==> config.mk <==
export PLATFORM = ihp-sg13g2
export DESIGN_NAME = word_game_ctrl
export DESIGN_NICKNAME = d
export VERILOG_FILES = /design/src/rtl/word_game_pkg.sv /design/src/rtl/hi_score_table.sv /design/src/rtl/word_game_ctrl.sv
export SDC_FILE = /design/constraint.sdc
export NUM_CORES = 1
export LEC_CHECK = 0
export BUFFER_PORTS_ARGS = -buffer_cell sg13g2_buf_2
export CORE_MARGIN = 20
export CORE_UTILIZATION = 35
export CTS_CLUSTER_SIZE = 8
export DETAILED_ROUTE_END_ITERATION = 8
export PLACE_DENSITY_LB_ADDON = 0.12
export SLEW_MARGIN = 20
export SYNTH_ARGS = -nofsm -noshare
export SYNTH_HDL_FRONTEND = slang
export SYNTH_SLANG_ARGS = --single-unit
==> constraint.sdc <==
create_clock -name clk -period 2.5 [get_ports clk]
set_clock_uncertainty 0.2 [all_clocks]
set_input_delay 0.125 -clock clk [delete_from_list [all_inputs] [get_ports clk]]
set_output_delay 0.125 -clock clk [all_outputs]
set_load 0.1 [all_outputs]
==> src/rtl/word_game_pkg.sv <==
`default_nettype none
// ============================================================================
// Module      : word_game_pkg
// Description : Shared types and helpers for the word-scramble game
//               controller: state encoding, default letter-count range and
//               the swap-index validity check.
// Revision    : 1.0 - initial release
// ============================================================================
package word_game_pkg;

    // Controller states; encoding 3'd7 is unused and recovers to ST_INIT.
    typedef enum logic [2:0] {
        ST_INIT     = 3'd0,
        ST_SETUP    = 3'd1,
        ST_GETWORD  = 3'd2,
        ST_SWAP     = 3'd3,
        ST_CORRECT  = 3'd4,
        ST_GAMEOVER = 3'd5,
        ST_LOGOUT   = 3'd6
    } state_t;

    localparam int c_MIN_LETT_DEF = 4;
    localparam int c_MAX_LETT_DEF = 6;

    // A swap is legal when both indices address a letter of the current
    // word and they name two different letters.
    function automatic logic swapValid(input int unsigned i1,
                                       input int unsigned i2,
                                       input int unsigned n);
        return (i1 < n) && (i2 < n) && (i1 != i2);
    endfunction

endpackage
`default_nettype wire

==> src/rtl/hi_score_table.sv <==
`default_nettype none
// ============================================================================
// Module      : hi_score_table
// Description : Per-player high-score register file, 2**PID_W entries of
//               SCORE_W bits, cleared asynchronously on reset.
// Ports       : clk, rst (async, active low)
//               we, waddr, wdata  - single write port
//               raddr, rdata      - registered read port (one-cycle latency)
// Revision    : 1.0 - initial release
// ============================================================================
module hi_score_table #(
    parameter int PID_W   = 3,
    parameter int SCORE_W = 7
) (
    input  logic               clk,
    input  logic               rst,
    input  logic               we,
    input  logic [PID_W-1:0]   waddr,
    input  logic [SCORE_W-1:0] wdata,
    input  logic [PID_W-1:0]   raddr,
    output logic [SCORE_W-1:0] rdata
);

    localparam int c_DEPTH = 2**PID_W;

    logic [SCORE_W-1:0] r_mem [c_DEPTH];
    logic [SCORE_W-1:0] r_rdata;

    generate
        for (genvar g = 0; g < c_DEPTH; g++) begin : g_entry
            always_ff @(posedge clk or negedge rst) begin
                if (!rst) begin
                    r_mem[g] <= '0;
                end else if (we && (waddr == PID_W'(g))) begin
                    r_mem[g] <= wdata;
                end
            end
        end
    endgenerate

    // Reads the pre-write contents: a write lands on rdata one cycle later.
    always_ff @(posedge clk or negedge rst) begin
        if (!rst) begin
            r_rdata <= '0;
        end else begin
            r_rdata <= r_mem[raddr];
        end
    end

    assign rdata = r_rdata;

endmodule
`default_nettype wire

==> src/rtl/word_game_ctrl.sv <==
`default_nettype none
// ============================================================================
// Module      : word_game_ctrl
// Description : Second-generation word-scramble game controller. Sequences
//               login, letter-count selection, word fetch, scramble, player
//               swaps, saturating scoring, game-over with per-player
//               high-score tracking, and logout. All outputs registered.
// Ports       : clk, rst (async, active low)
//               logOn, pwdPls, startPls, loadPls - button pulses
//               isCorrect, timeOut               - level inputs
//               pIDin, gIDin, indIn1, indIn2     - IDs and swap indices
//               logOut, timerEn, lettNum, indOut1/2, score, hiScore,
//               pIDout, gIDout, state            - registered status
//               scramPls, flipPls, swapErr, timerReconfig, newHigh
//                                                - one-cycle strobes
// Revision    : 1.0 - initial release
// ============================================================================
module word_game_ctrl
    import word_game_pkg::*;
#(
    parameter int MIN_LETT = c_MIN_LETT_DEF,
    parameter int MAX_LETT = c_MAX_LETT_DEF,
    parameter int IDX_W    = 3,
    parameter int SCORE_W  = 7,
    parameter int PID_W    = 3,
    parameter int GID_W    = 3
) (
    input  logic               clk,
    input  logic               rst,
    input  logic               logOn,
    input  logic               pwdPls,
    input  logic               startPls,
    input  logic               loadPls,
    input  logic               isCorrect,
    input  logic               timeOut,
    input  logic [PID_W-1:0]   pIDin,
    input  logic [GID_W-1:0]   gIDin,
    input  logic [IDX_W-1:0]   indIn1,
    input  logic [IDX_W-1:0]   indIn2,
    output logic               logOut,
    output logic               scramPls,
    output logic               flipPls,
    output logic               swapErr,
    output logic               timerEn,
    output logic               timerReconfig,
    output logic [IDX_W-1:0]   lettNum,
    output logic [IDX_W-1:0]   indOut1,
    output logic [IDX_W-1:0]   indOut2,
    output logic [SCORE_W-1:0] score,
    output logic [SCORE_W-1:0] hiScore,
    output logic               newHigh,
    output logic [PID_W-1:0]   pIDout,
    output logic [GID_W-1:0]   gIDout,
    output logic [2:0]         state
);

    localparam logic [IDX_W-1:0]   c_MIN   = IDX_W'(MIN_LETT);
    localparam logic [IDX_W-1:0]   c_MAX   = IDX_W'(MAX_LETT);
    localparam logic [SCORE_W-1:0] c_S_MAX = '1;

    state_t             r_state, w_state;
    logic [IDX_W-1:0]   r_mode, w_mode;
    logic [IDX_W-1:0]   r_lettNum, w_lettNum;
    logic               r_logOut, w_logOut;
    logic               r_scramPls, w_scramPls;
    logic               r_flipPls, w_flipPls;
    logic               r_swapErr, w_swapErr;
    logic               r_timerEn, w_timerEn;
    logic               r_timerReconfig, w_timerReconfig;
    logic [IDX_W-1:0]   r_indOut1, w_indOut1;
    logic [IDX_W-1:0]   r_indOut2, w_indOut2;
    logic [SCORE_W-1:0] r_score, w_score;
    logic               r_newHigh, w_newHigh;
    logic [PID_W-1:0]   r_pIDout, w_pIDout;
    logic [GID_W-1:0]   r_gIDout, w_gIDout;
    logic               w_tableWe;
    logic [SCORE_W-1:0] w_tableRd;
    logic               w_swapOk;

    assign w_swapOk = swapValid(int'(indIn1), int'(indIn2), int'(r_lettNum));

    // The stored best for the logged-in player is read through the
    // registered port; pIDin is held steady for the duration of a game, so
    // the value seen in GAMEOVER belongs to the same player being written.
    hi_score_table #(
        .PID_W   (PID_W),
        .SCORE_W (SCORE_W)
    ) u_table (
        .clk   (clk),
        .rst   (rst),
        .we    (w_tableWe),
        .waddr (pIDin),
        .wdata (r_score),
        .raddr (pIDin),
        .rdata (w_tableRd)
    );

    always_ff @(posedge clk or negedge rst) begin
        if (!rst) begin
            r_state         <= ST_INIT;
            r_mode          <= c_MIN;
            r_lettNum       <= c_MIN;
            r_logOut        <= 1'b0;
            r_scramPls      <= 1'b0;
            r_flipPls       <= 1'b0;
            r_swapErr       <= 1'b0;
            r_timerEn       <= 1'b0;
            r_timerReconfig <= 1'b0;
            r_indOut1       <= '0;
            r_indOut2       <= '0;
            r_score         <= '0;
            r_newHigh       <= 1'b0;
            r_pIDout        <= '0;
            r_gIDout        <= '0;
        end else begin
            r_state         <= w_state;
            r_mode          <= w_mode;
            r_lettNum       <= w_lettNum;
            r_logOut        <= w_logOut;
            r_scramPls      <= w_scramPls;
            r_flipPls       <= w_flipPls;
            r_swapErr       <= w_swapErr;
            r_timerEn       <= w_timerEn;
            r_timerReconfig <= w_timerReconfig;
            r_indOut1       <= w_indOut1;
            r_indOut2       <= w_indOut2;
            r_score         <= w_score;
            r_newHigh       <= w_newHigh;
            r_pIDout        <= w_pIDout;
            r_gIDout        <= w_gIDout;
        end
    end

    always_comb begin
        w_state         = r_state;
        w_mode          = r_mode;
        w_lettNum       = r_lettNum;
        w_logOut        = r_logOut;
        w_scramPls      = 1'b0;
        w_flipPls       = 1'b0;
        w_swapErr       = 1'b0;
        w_timerEn       = r_timerEn;
        w_timerReconfig = 1'b0;
        w_indOut1       = r_indOut1;
        w_indOut2       = r_indOut2;
        w_score         = r_score;
        w_newHigh       = 1'b0;
        w_pIDout        = r_pIDout;
        w_gIDout        = r_gIDout;
        w_tableWe       = 1'b0;

        case (r_state)
            ST_INIT: begin
                w_mode = c_MIN;
                if (logOn) begin
                    w_timerEn = 1'b1;
                    w_state   = ST_SETUP;
                end
            end
            ST_SETUP: begin
                // lettNum trails mode by one cycle.
                w_lettNum = r_mode;
                if (pwdPls) begin
                    w_logOut = 1'b1;
                    w_state  = ST_LOGOUT;
                end else if (loadPls) begin
                    w_mode = (r_mode == c_MAX) ? c_MIN : r_mode + IDX_W'(1);
                end else if (startPls) begin
                    w_score         = '0;
                    w_timerReconfig = 1'b1;
                    w_state         = ST_GETWORD;
                end
            end
            ST_GETWORD: begin
                if (startPls) begin
                    w_state = ST_SETUP;
                end else if (timeOut) begin
                    w_state = ST_GAMEOVER;
                end else if (pwdPls) begin
                    w_scramPls = 1'b1;
                    w_state    = ST_SWAP;
                end
            end
            ST_SWAP: begin
                if (startPls) begin
                    w_state = ST_SETUP;
                end else if (timeOut) begin
                    w_state = ST_GAMEOVER;
                end else if (isCorrect) begin
                    w_state = ST_CORRECT;
                end else if (loadPls) begin
                    if (w_swapOk) begin
                        w_indOut1 = indIn1;
                        w_indOut2 = indIn2;
                        w_flipPls = 1'b1;
                    end else begin
                        w_swapErr = 1'b1;
                    end
                end
            end
            ST_CORRECT: begin
                w_score = (r_score == c_S_MAX) ? r_score : r_score + SCORE_W'(1);
                w_state = ST_GETWORD;
            end
            ST_GAMEOVER: begin
                w_pIDout  = pIDin;
                w_gIDout  = gIDin;
                w_timerEn = 1'b0;
                w_mode    = c_MIN;
                w_state   = ST_SETUP;
                // Strictly greater: a tie keeps the existing record.
                if (r_score > w_tableRd) begin
                    w_tableWe = 1'b1;
                    w_newHigh = 1'b1;
                end
            end
            ST_LOGOUT: begin
                w_timerEn = 1'b0;
                w_logOut  = 1'b0;
                w_state   = ST_INIT;
            end
            default: begin
                w_state = ST_INIT;
            end
        endcase
    end

    assign logOut        = r_logOut;
    assign scramPls      = r_scramPls;
    assign flipPls       = r_flipPls;
    assign swapErr       = r_swapErr;
    assign timerEn       = r_timerEn;
    assign timerReconfig = r_timerReconfig;
    assign lettNum       = r_lettNum;
    assign indOut1       = r_indOut1;
    assign indOut2       = r_indOut2;
    assign score         = r_score;
    assign hiScore       = w_tableRd;
    assign newHigh       = r_newHigh;
    assign pIDout        = r_pIDout;
    assign gIDout        = r_gIDout;
    assign state         = r_state;

endmodule
`default_nettype wire

==> flow_summary.yaml, run 1 <==
routing:
  route.detailed.drc: 0
  drt_iter0_drc: 170
  vias: 4090
  totalWireLength_um: 20300
  ant_nets: 0
  wire_per_inst_um: 33.2
  viasPerCell: 6.68
  firstDrtPassIters: 4
pwr:
  power.density_nw_per_um2: 581
  p_leak_nw: 1010
  ir_worst_vdd_uv: 3390
  fin_total_pwr_w: 0.00628
logic_synthesis:
  synthCells: 489
  syn-num-nets: 509
  synth_area_um2: 9400
  yosys.area_share.simple_pct: 17.5
  ys_seq_area_share_pct: 51.1
  synth_seq_cells: 98
  synth_mux_area_share_pct: 9.92
  synth_cell_type_count: 34
  avgSynthCellArea_um2: 19.2
  synth_comb_area_leader: "simple AND/OR/NAND/NOR gates"
  synth-compound-area-share_pct: 10.7
  synth_warnings: 1
  synthXorXnorAreaFrac_pct: 0.772
clock_tree:
  path_clk_slew_ns: 0.03
  htreeDepth: 4
  cts_tree: "done"
  cts.sinks: 98
  insertion_delay_ns: 0.30
  clockBufferDepth: 2
  cts_buffers: 17
  root_buffer: "buf_8"
timing:
  hold_viol: 0
  period_minus_slack_ns: 2.06
  fmax_mhz: 485
  worst_pin_slew_ns: 0.562
  drv_fanout: 1
  finalHoldWorstSlack_ns: 0.0395
  finalSetupTns_ns: 0
  max-slew-margin-rel_pct: 77.6
  final-setup-viol-count: 0
  drv_slew: 0
  rsz0062_at_grt: "no"
  post-route-period-util_pct: 82.4
die:
  num_tap_cells: 0
  die_y_um: 204
  coreArea_um2: 26000
  die-area_um2: 41600
  start_util_pct: 36.2
  pin_count: 59
  die_w_um: 204
  row_count: 42
setup_path:
  crit_required_ns: 2.46
  cp-end-kind: "flop"
  critPathArrivalTime_ns: 2.02
  reg2reg_depth: 9
  critPathMaxFanout: 8
  critPathLaunchType: "flop"
  criticalPathCategory: "flop to flop"
global_routing:
  antenna_found_initial: 0
  grt_use_total_pct: 6.68
  grt_overflow_total: 0
  grt_max_degree: 17
  grt_pass1_wl_um: 31100
  grt_pass1_vias: 4364
final_layout:
  area_delta_synth_final_pct: 15.1
  fillers: 1585
  layout.cells.most_common: "dfrbpq_1"
  antenna_cells: 0
  multi_input_area_um2: 3660
  final_util_pct: 41.6
  finish.net_count: 620
  layout_common_cells: "98 x dfrbpq_1, 59 x o21ai_1, 59 x buf_2, 59 x buf_1, 58 x inv_1"
  final_cell_area_um2: 10800
  regMostFlops: "u_table.r_mem"
  largest_reg_flops: 56
  ff_latch_area_um2: 4800
  drive_gt1_share_pct: 14.1
placement:
  numPortBuffers: 58
  hpwl_um: 15100
  placed_area_um2: 9670
  place.gp.congestion: 0.480
worst_hold_path:
  hold_path.class: "input pin to flop"
  min_path_cells: 4
run:
  maxCapViolCount: 0
run_status:
  status: "finished with violations"
  violations: "max-fanout violations"
## critical path, stage by stage, from the launching register on
cell	delay, ns
dfrbpq_1	0.25
buf_1	0.17
nand2b_1	0.08
a21oi_1	0.10
o21ai_1	0.08
a221oi_1	0.37
buf_1	0.29
buf_1	0.20
nand3_1	0.11
o21ai_1	0.06
## synth_stat cells, drive strengths merged
cell	count	share of area [%]
and3	1	0.14
or3	1	0.14
nand4	12	1.4
and4	27	4.2
nand3	35	3.4
nor2b	23	2.4
xor2	3	0.46
nor2	20	1.5
and2	7	0.68
a221oi	1	0.15
xnor2	2	0.31
mux4	14	5.7
nand2	9	0.73
nand2b	9	0.87
nor3	9	1.0
mux2	22	4.2
nand3b	5	0.68
buf	46	7.4
or2	2	0.19
nor4	1	0.23
a21o	23	3.1
dfrbpq	98	51
o21ai	59	5.7
inv	44	2.5
a21oi	10	1.1
a22oi	6	0.69
## report_power, final
| group | switching [W] | internal (W) |
|---|---|---|
| Combinational | 0.00131 | 0.000591 |
| Clock | 0.000495 | 0.000975 |
| Sequential | 0.000213 | 0.00270 |
## metrics by stage
step | worst slack [ns] | cells
6_report | 0.440 | 612
5_1_grt | 0.261 | 612
4_1_cts | 0.462 | 612
3_5_place_dp | 0.481 | 561
3_3_place_gp | 0.541 | 561
2_1_floorplan | 0.666 | 489
## what timing repair did
item | CTS | global route
gates resized for setup | 0 | 0
endpoints found under the setup margin | 0 | 0
hold buffers | 20 | 0
setup buffers | 0 | 0
hold endpoints to repair | 32 | 0
## per-layer routing
| layer | wire [um] | share of wire [%] | vias to the layer above | global-route usage (%) |
|---|---|---|---|---|
| Metal1 | - | - | 2053 | - |
| Metal2 | 10500 | 52 | 1971 | 16.2 |
| Metal3 | 9470 | 47 | 66 | 11.0 |
| Metal4 | 305 | 1.5 | 0 | 0 |
| Metal5 | 0 | 0 | - | 0 |
## final timing paths
check / startpoint / endpoint / slack, ns
max: score[5]$_DFFE_PN0P_ / u_table.r_mem[21]$_DFFE_PN0P_ / 0.44
min: pIDin[1] / u_table.r_mem[10]$_DFFE_PN0P_ / 0.04
max reg2reg: score[5]$_DFFE_PN0P_ / u_table.r_mem[21]$_DFFE_PN0P_ / 0.44
min reg2reg: pIDout[0]$_DFFE_PN0P_ / pIDout[0]$_DFFE_PN0P_ / 0.09
max in group asynchronous: rst / indOut2[0]$_DFFE_PN0P_ / 1.20
min in group asynchronous: rst / newHigh$_DFF_PN0_ / 0.18
## area by class of cell
type | count | area share (%)
Sequential cell | 98 | 44.4
Inverter | 44 | 2.21
Clock inverter | 14 | 0.704
Timing Repair Buffer | 138 | 11.9
Clock buffer | 17 | 6.93
Multi-Input combinational cell | 301 | 33.8
## cells by family after synthesis
kind of cell | count (synthesis)
xor gates and xnor gates | 5
and+or+nand+nor | 161
AOI/OAI and AO/OA | 99
muxes | 36
buffers and inverters | 90
DFF | 98
Note: power is estimated with default switching activity, not from simulation.
==> run 2: changes to the inputs <==
ABC_AREA = 1   (was not set)
clock period = 2.1 ns   (was 2.5 ns; I/O delays follow)
==> run 2 against run 1 <==
The run still ends with max-fanout violations unresolved. Fmax up 8.4%. Sequential share of layout area up 0.38 points. Non-clock buffer count up 20. Setup slack worse by 0.24 ns.
==> flow_summary.yaml, run 2 <==
run_status:
  status: "finished with violations"
  violations: "max-fanout violations"
routing:
  ant_nets: 0
  vias: 4407
  firstDrtPassIters: 4
  drt_iter0_drc: 175
  wire_per_inst_um: 27.8
  route.detailed.drc: 0
  viasPerCell: 6.36
  totalWireLength_um: 19300
die:
  num_tap_cells: 0
  die_y_um: 200
  die-area_um2: 39800
  row_count: 41
  pin_count: 59
  coreArea_um2: 24700
  start_util_pct: 36.1
  die_w_um: 200
setup_path:
  crit_required_ns: 2.08
  cp-end-kind: "flop"
  critPathLaunchType: "flop"
  slowest_delay_ns: 0.42
  critPathMaxFanout: 8
  criticalPathCategory: "flop to flop"
  critPathArrivalTime_ns: 1.88
  cpMaxStageDelayCell: "dlygate4sd3_1"
  crit_chain: "inv_2, nor3_1, nand3b_1, dlygate4sd3_1, nor2b_1, nor2b_2, buf_1, nor2_1, a21oi_1"
final_layout:
  ff_latch_area_um2: 4800
  multi_input_area_um2: 3360
  fillers: 1525
  finish.net_count: 701
  regMostFlops: "u_table.r_mem"
  largest_reg_flops: 56
  area_delta_synth_final_pct: 20.4
  drive_gt1_share_pct: 15.0
  layout.cells.most_common: "nand2_1"
  layout_common_cells: "147 x nand2_1, 98 x dfrbpq_1, 68 x buf_1"
  antenna_cells: 0
timing:
  rsz0062_at_grt: "no"
  post-route-period-util_pct: 90.5
  final-setup-viol-count: 0
  drv_slew: 0
  finalSetupTns_ns: 0
  hold_viol: 0
  setup_ws_ns: 0.199
  worst_pin_slew_ns: 0.291
  fmax_mhz: 526
  max-slew-margin-rel_pct: 88.4
  drv_fanout: 1
  period_minus_slack_ns: 1.90
logic_synthesis:
  syn-num-nets: 568
  avgSynthCellArea_um2: 16.3
  synth_cell_type_count: 30
  synth_seq_cells: 98
  synth_area_leader_cell: "dfrbpq_1"
  synth_area_um2: 8910
  ys.flop_type: "dfrbpq_1"
  synthCells: 548
  ys_seq_area_share_pct: 53.9
  synth_commonest_cells: "147 x nand2_1, 98 x dfrbpq_1, 66 x nand4_1"
  synth.most_common_cell: "nand2_1"
  synth.area.top_cells: "dfrbpq_1 54%, nand2_1 12%, nand4_1 8.1%, a22oi_1 3.0%, inv_1 2.1%"
  synth_top_area_share_pct: 53.9
  synth_warnings: 1
global_routing:
  grt_pass1_vias: 4580
  grt_max_degree: 17
  grt_overflow_total: 0
  grt_use_total_pct: 6.65
  grt_pass1_wl_um: 30300
  antenna_found_initial: 0
clock_tree:
  cts.sinks: 98
  htreeDepth: 4
  postCtsSetupRepairBufs: 0
  path_clk_slew_ns: 0.03
  cts_tree: "done"
  root_buffer: "buf_8"
  cts_buffers: 17
  clockBufferDepth: 2
  insertion_delay_ns: 0.30
placement:
  numPortBuffers: 58
  hpwl_um: 14700
  place.gp.congestion: 0.463
  dp_slack_ns: 0.266
worst_hold_path:
  hold_path.class: "flop to flop"
pwr:
  p_leak_nw: 929
  ir_worst_vdd_uv: 7170
  power.density_nw_per_um2: 690
run:
  maxCapViolCount: 0
run 2: where the power goes:
| part | internal (W) | total, W | switching (W) |
|---|---|---|---|
| logic | 0.000530 | 0.00206 | 0.00153 |
| clock network | 0.00116 | 0.00174 | 0.000576 |
| registers | 0.00335 | 0.00360 | 0.000253 |
| total | 0.00504 | 0.00740 | 0.00236 |
run 2: per-stage QoR:
stage / hold WS [ns] / total power [W] / util, % / area (um^2) / instances
final: 0.0909 / 0.00740 / 43.4 / 10700 / 693
after global routing: 0.104 / 0.00773 / 43.4 / 10700 / 693
after detailed placement: 0.0814 / 0.00566 / 38.6 / 9520 / 639
after CTS: 0.0938 / 0.00746 / 43.4 / 10700 / 693
after global placement: 0.0813 / 0.00564 / 38.6 / 9520 / 639
after floorplan: -0.0347 / 0.00521 / - / 8910 / 548
run 2: routing by layer:
metal / wire length [um] / part of all wire (%) / track usage, % / up-vias
Metal5: 0 / 0 / 0 / -
Metal4: 443 / 2.3 / 0.0112 / 0
Metal3: 9230 / 48 / 11.2 / 81
Metal2: 9580 / 50 / 15.8 / 2081
Metal1: - / - / - / 2245
run 2: cells by family (layout without fill, tap and decap cells):
logic type      count (synthesis)  after routing  synth area share, %
mux                             5              5                 1.02
flops                          98             98                 53.9
buf+inv                        84            229                 8.47
simple gates                  283            283                 27.1
compound gates                 76             76                 9.16
xor+xnor                        2              2                0.326
run 2: timing repair:
| action | in CTS | in global routing |
|---|---|---|
| endpoints found under the setup margin | 0 | 4 |
| hold buffers | 23 | 0 |
| gates resized for setup | 0 | 1 |
| hold endpoints to repair | 38 | 0 |
run 2: worst paths after layout:
path                            slack [ns]  cells past startpoint             startpoint                             to
worst max-delay path                  0.20                      9   state[0]$_DFFE_PN0P_         indOut1[2]$_DFFE_PN0P_
worst min-delay path                  0.09                      2  pIDout[2]$_DFFE_PN0P_          pIDout[2]$_DFFE_PN0P_
worst max register to register        0.20                      9   state[0]$_DFFE_PN0P_         indOut1[2]$_DFFE_PN0P_
worst min register to register        0.09                      2  pIDout[2]$_DFFE_PN0P_          pIDout[2]$_DFFE_PN0P_
max in group asynchronous             0.83                      5                    rst  u_table.r_mem[17]$_DFFE_PN0P_
min in group asynchronous             0.24                      2                    rst   u_table.r_mem[6]$_DFFE_PN0P_
run 2: final cells by class:
cell class	instances	share of cell area (%)
multi-input combinational	366	31.3
sequential	98	44.8
timing repair buffer	158	13.9
clock buffer	17	6.99
clock inverter	14	0.710
inverter	40	2.35
run 2: critical path, delay by kind of cell, from the launching register on:
kind	cells	cell delay, ns
DFF	1	0.25
AOI/OAI and AO/OA	1	0.07
buffers and inverters	3	0.64
and+or+nand+nor	5	0.62
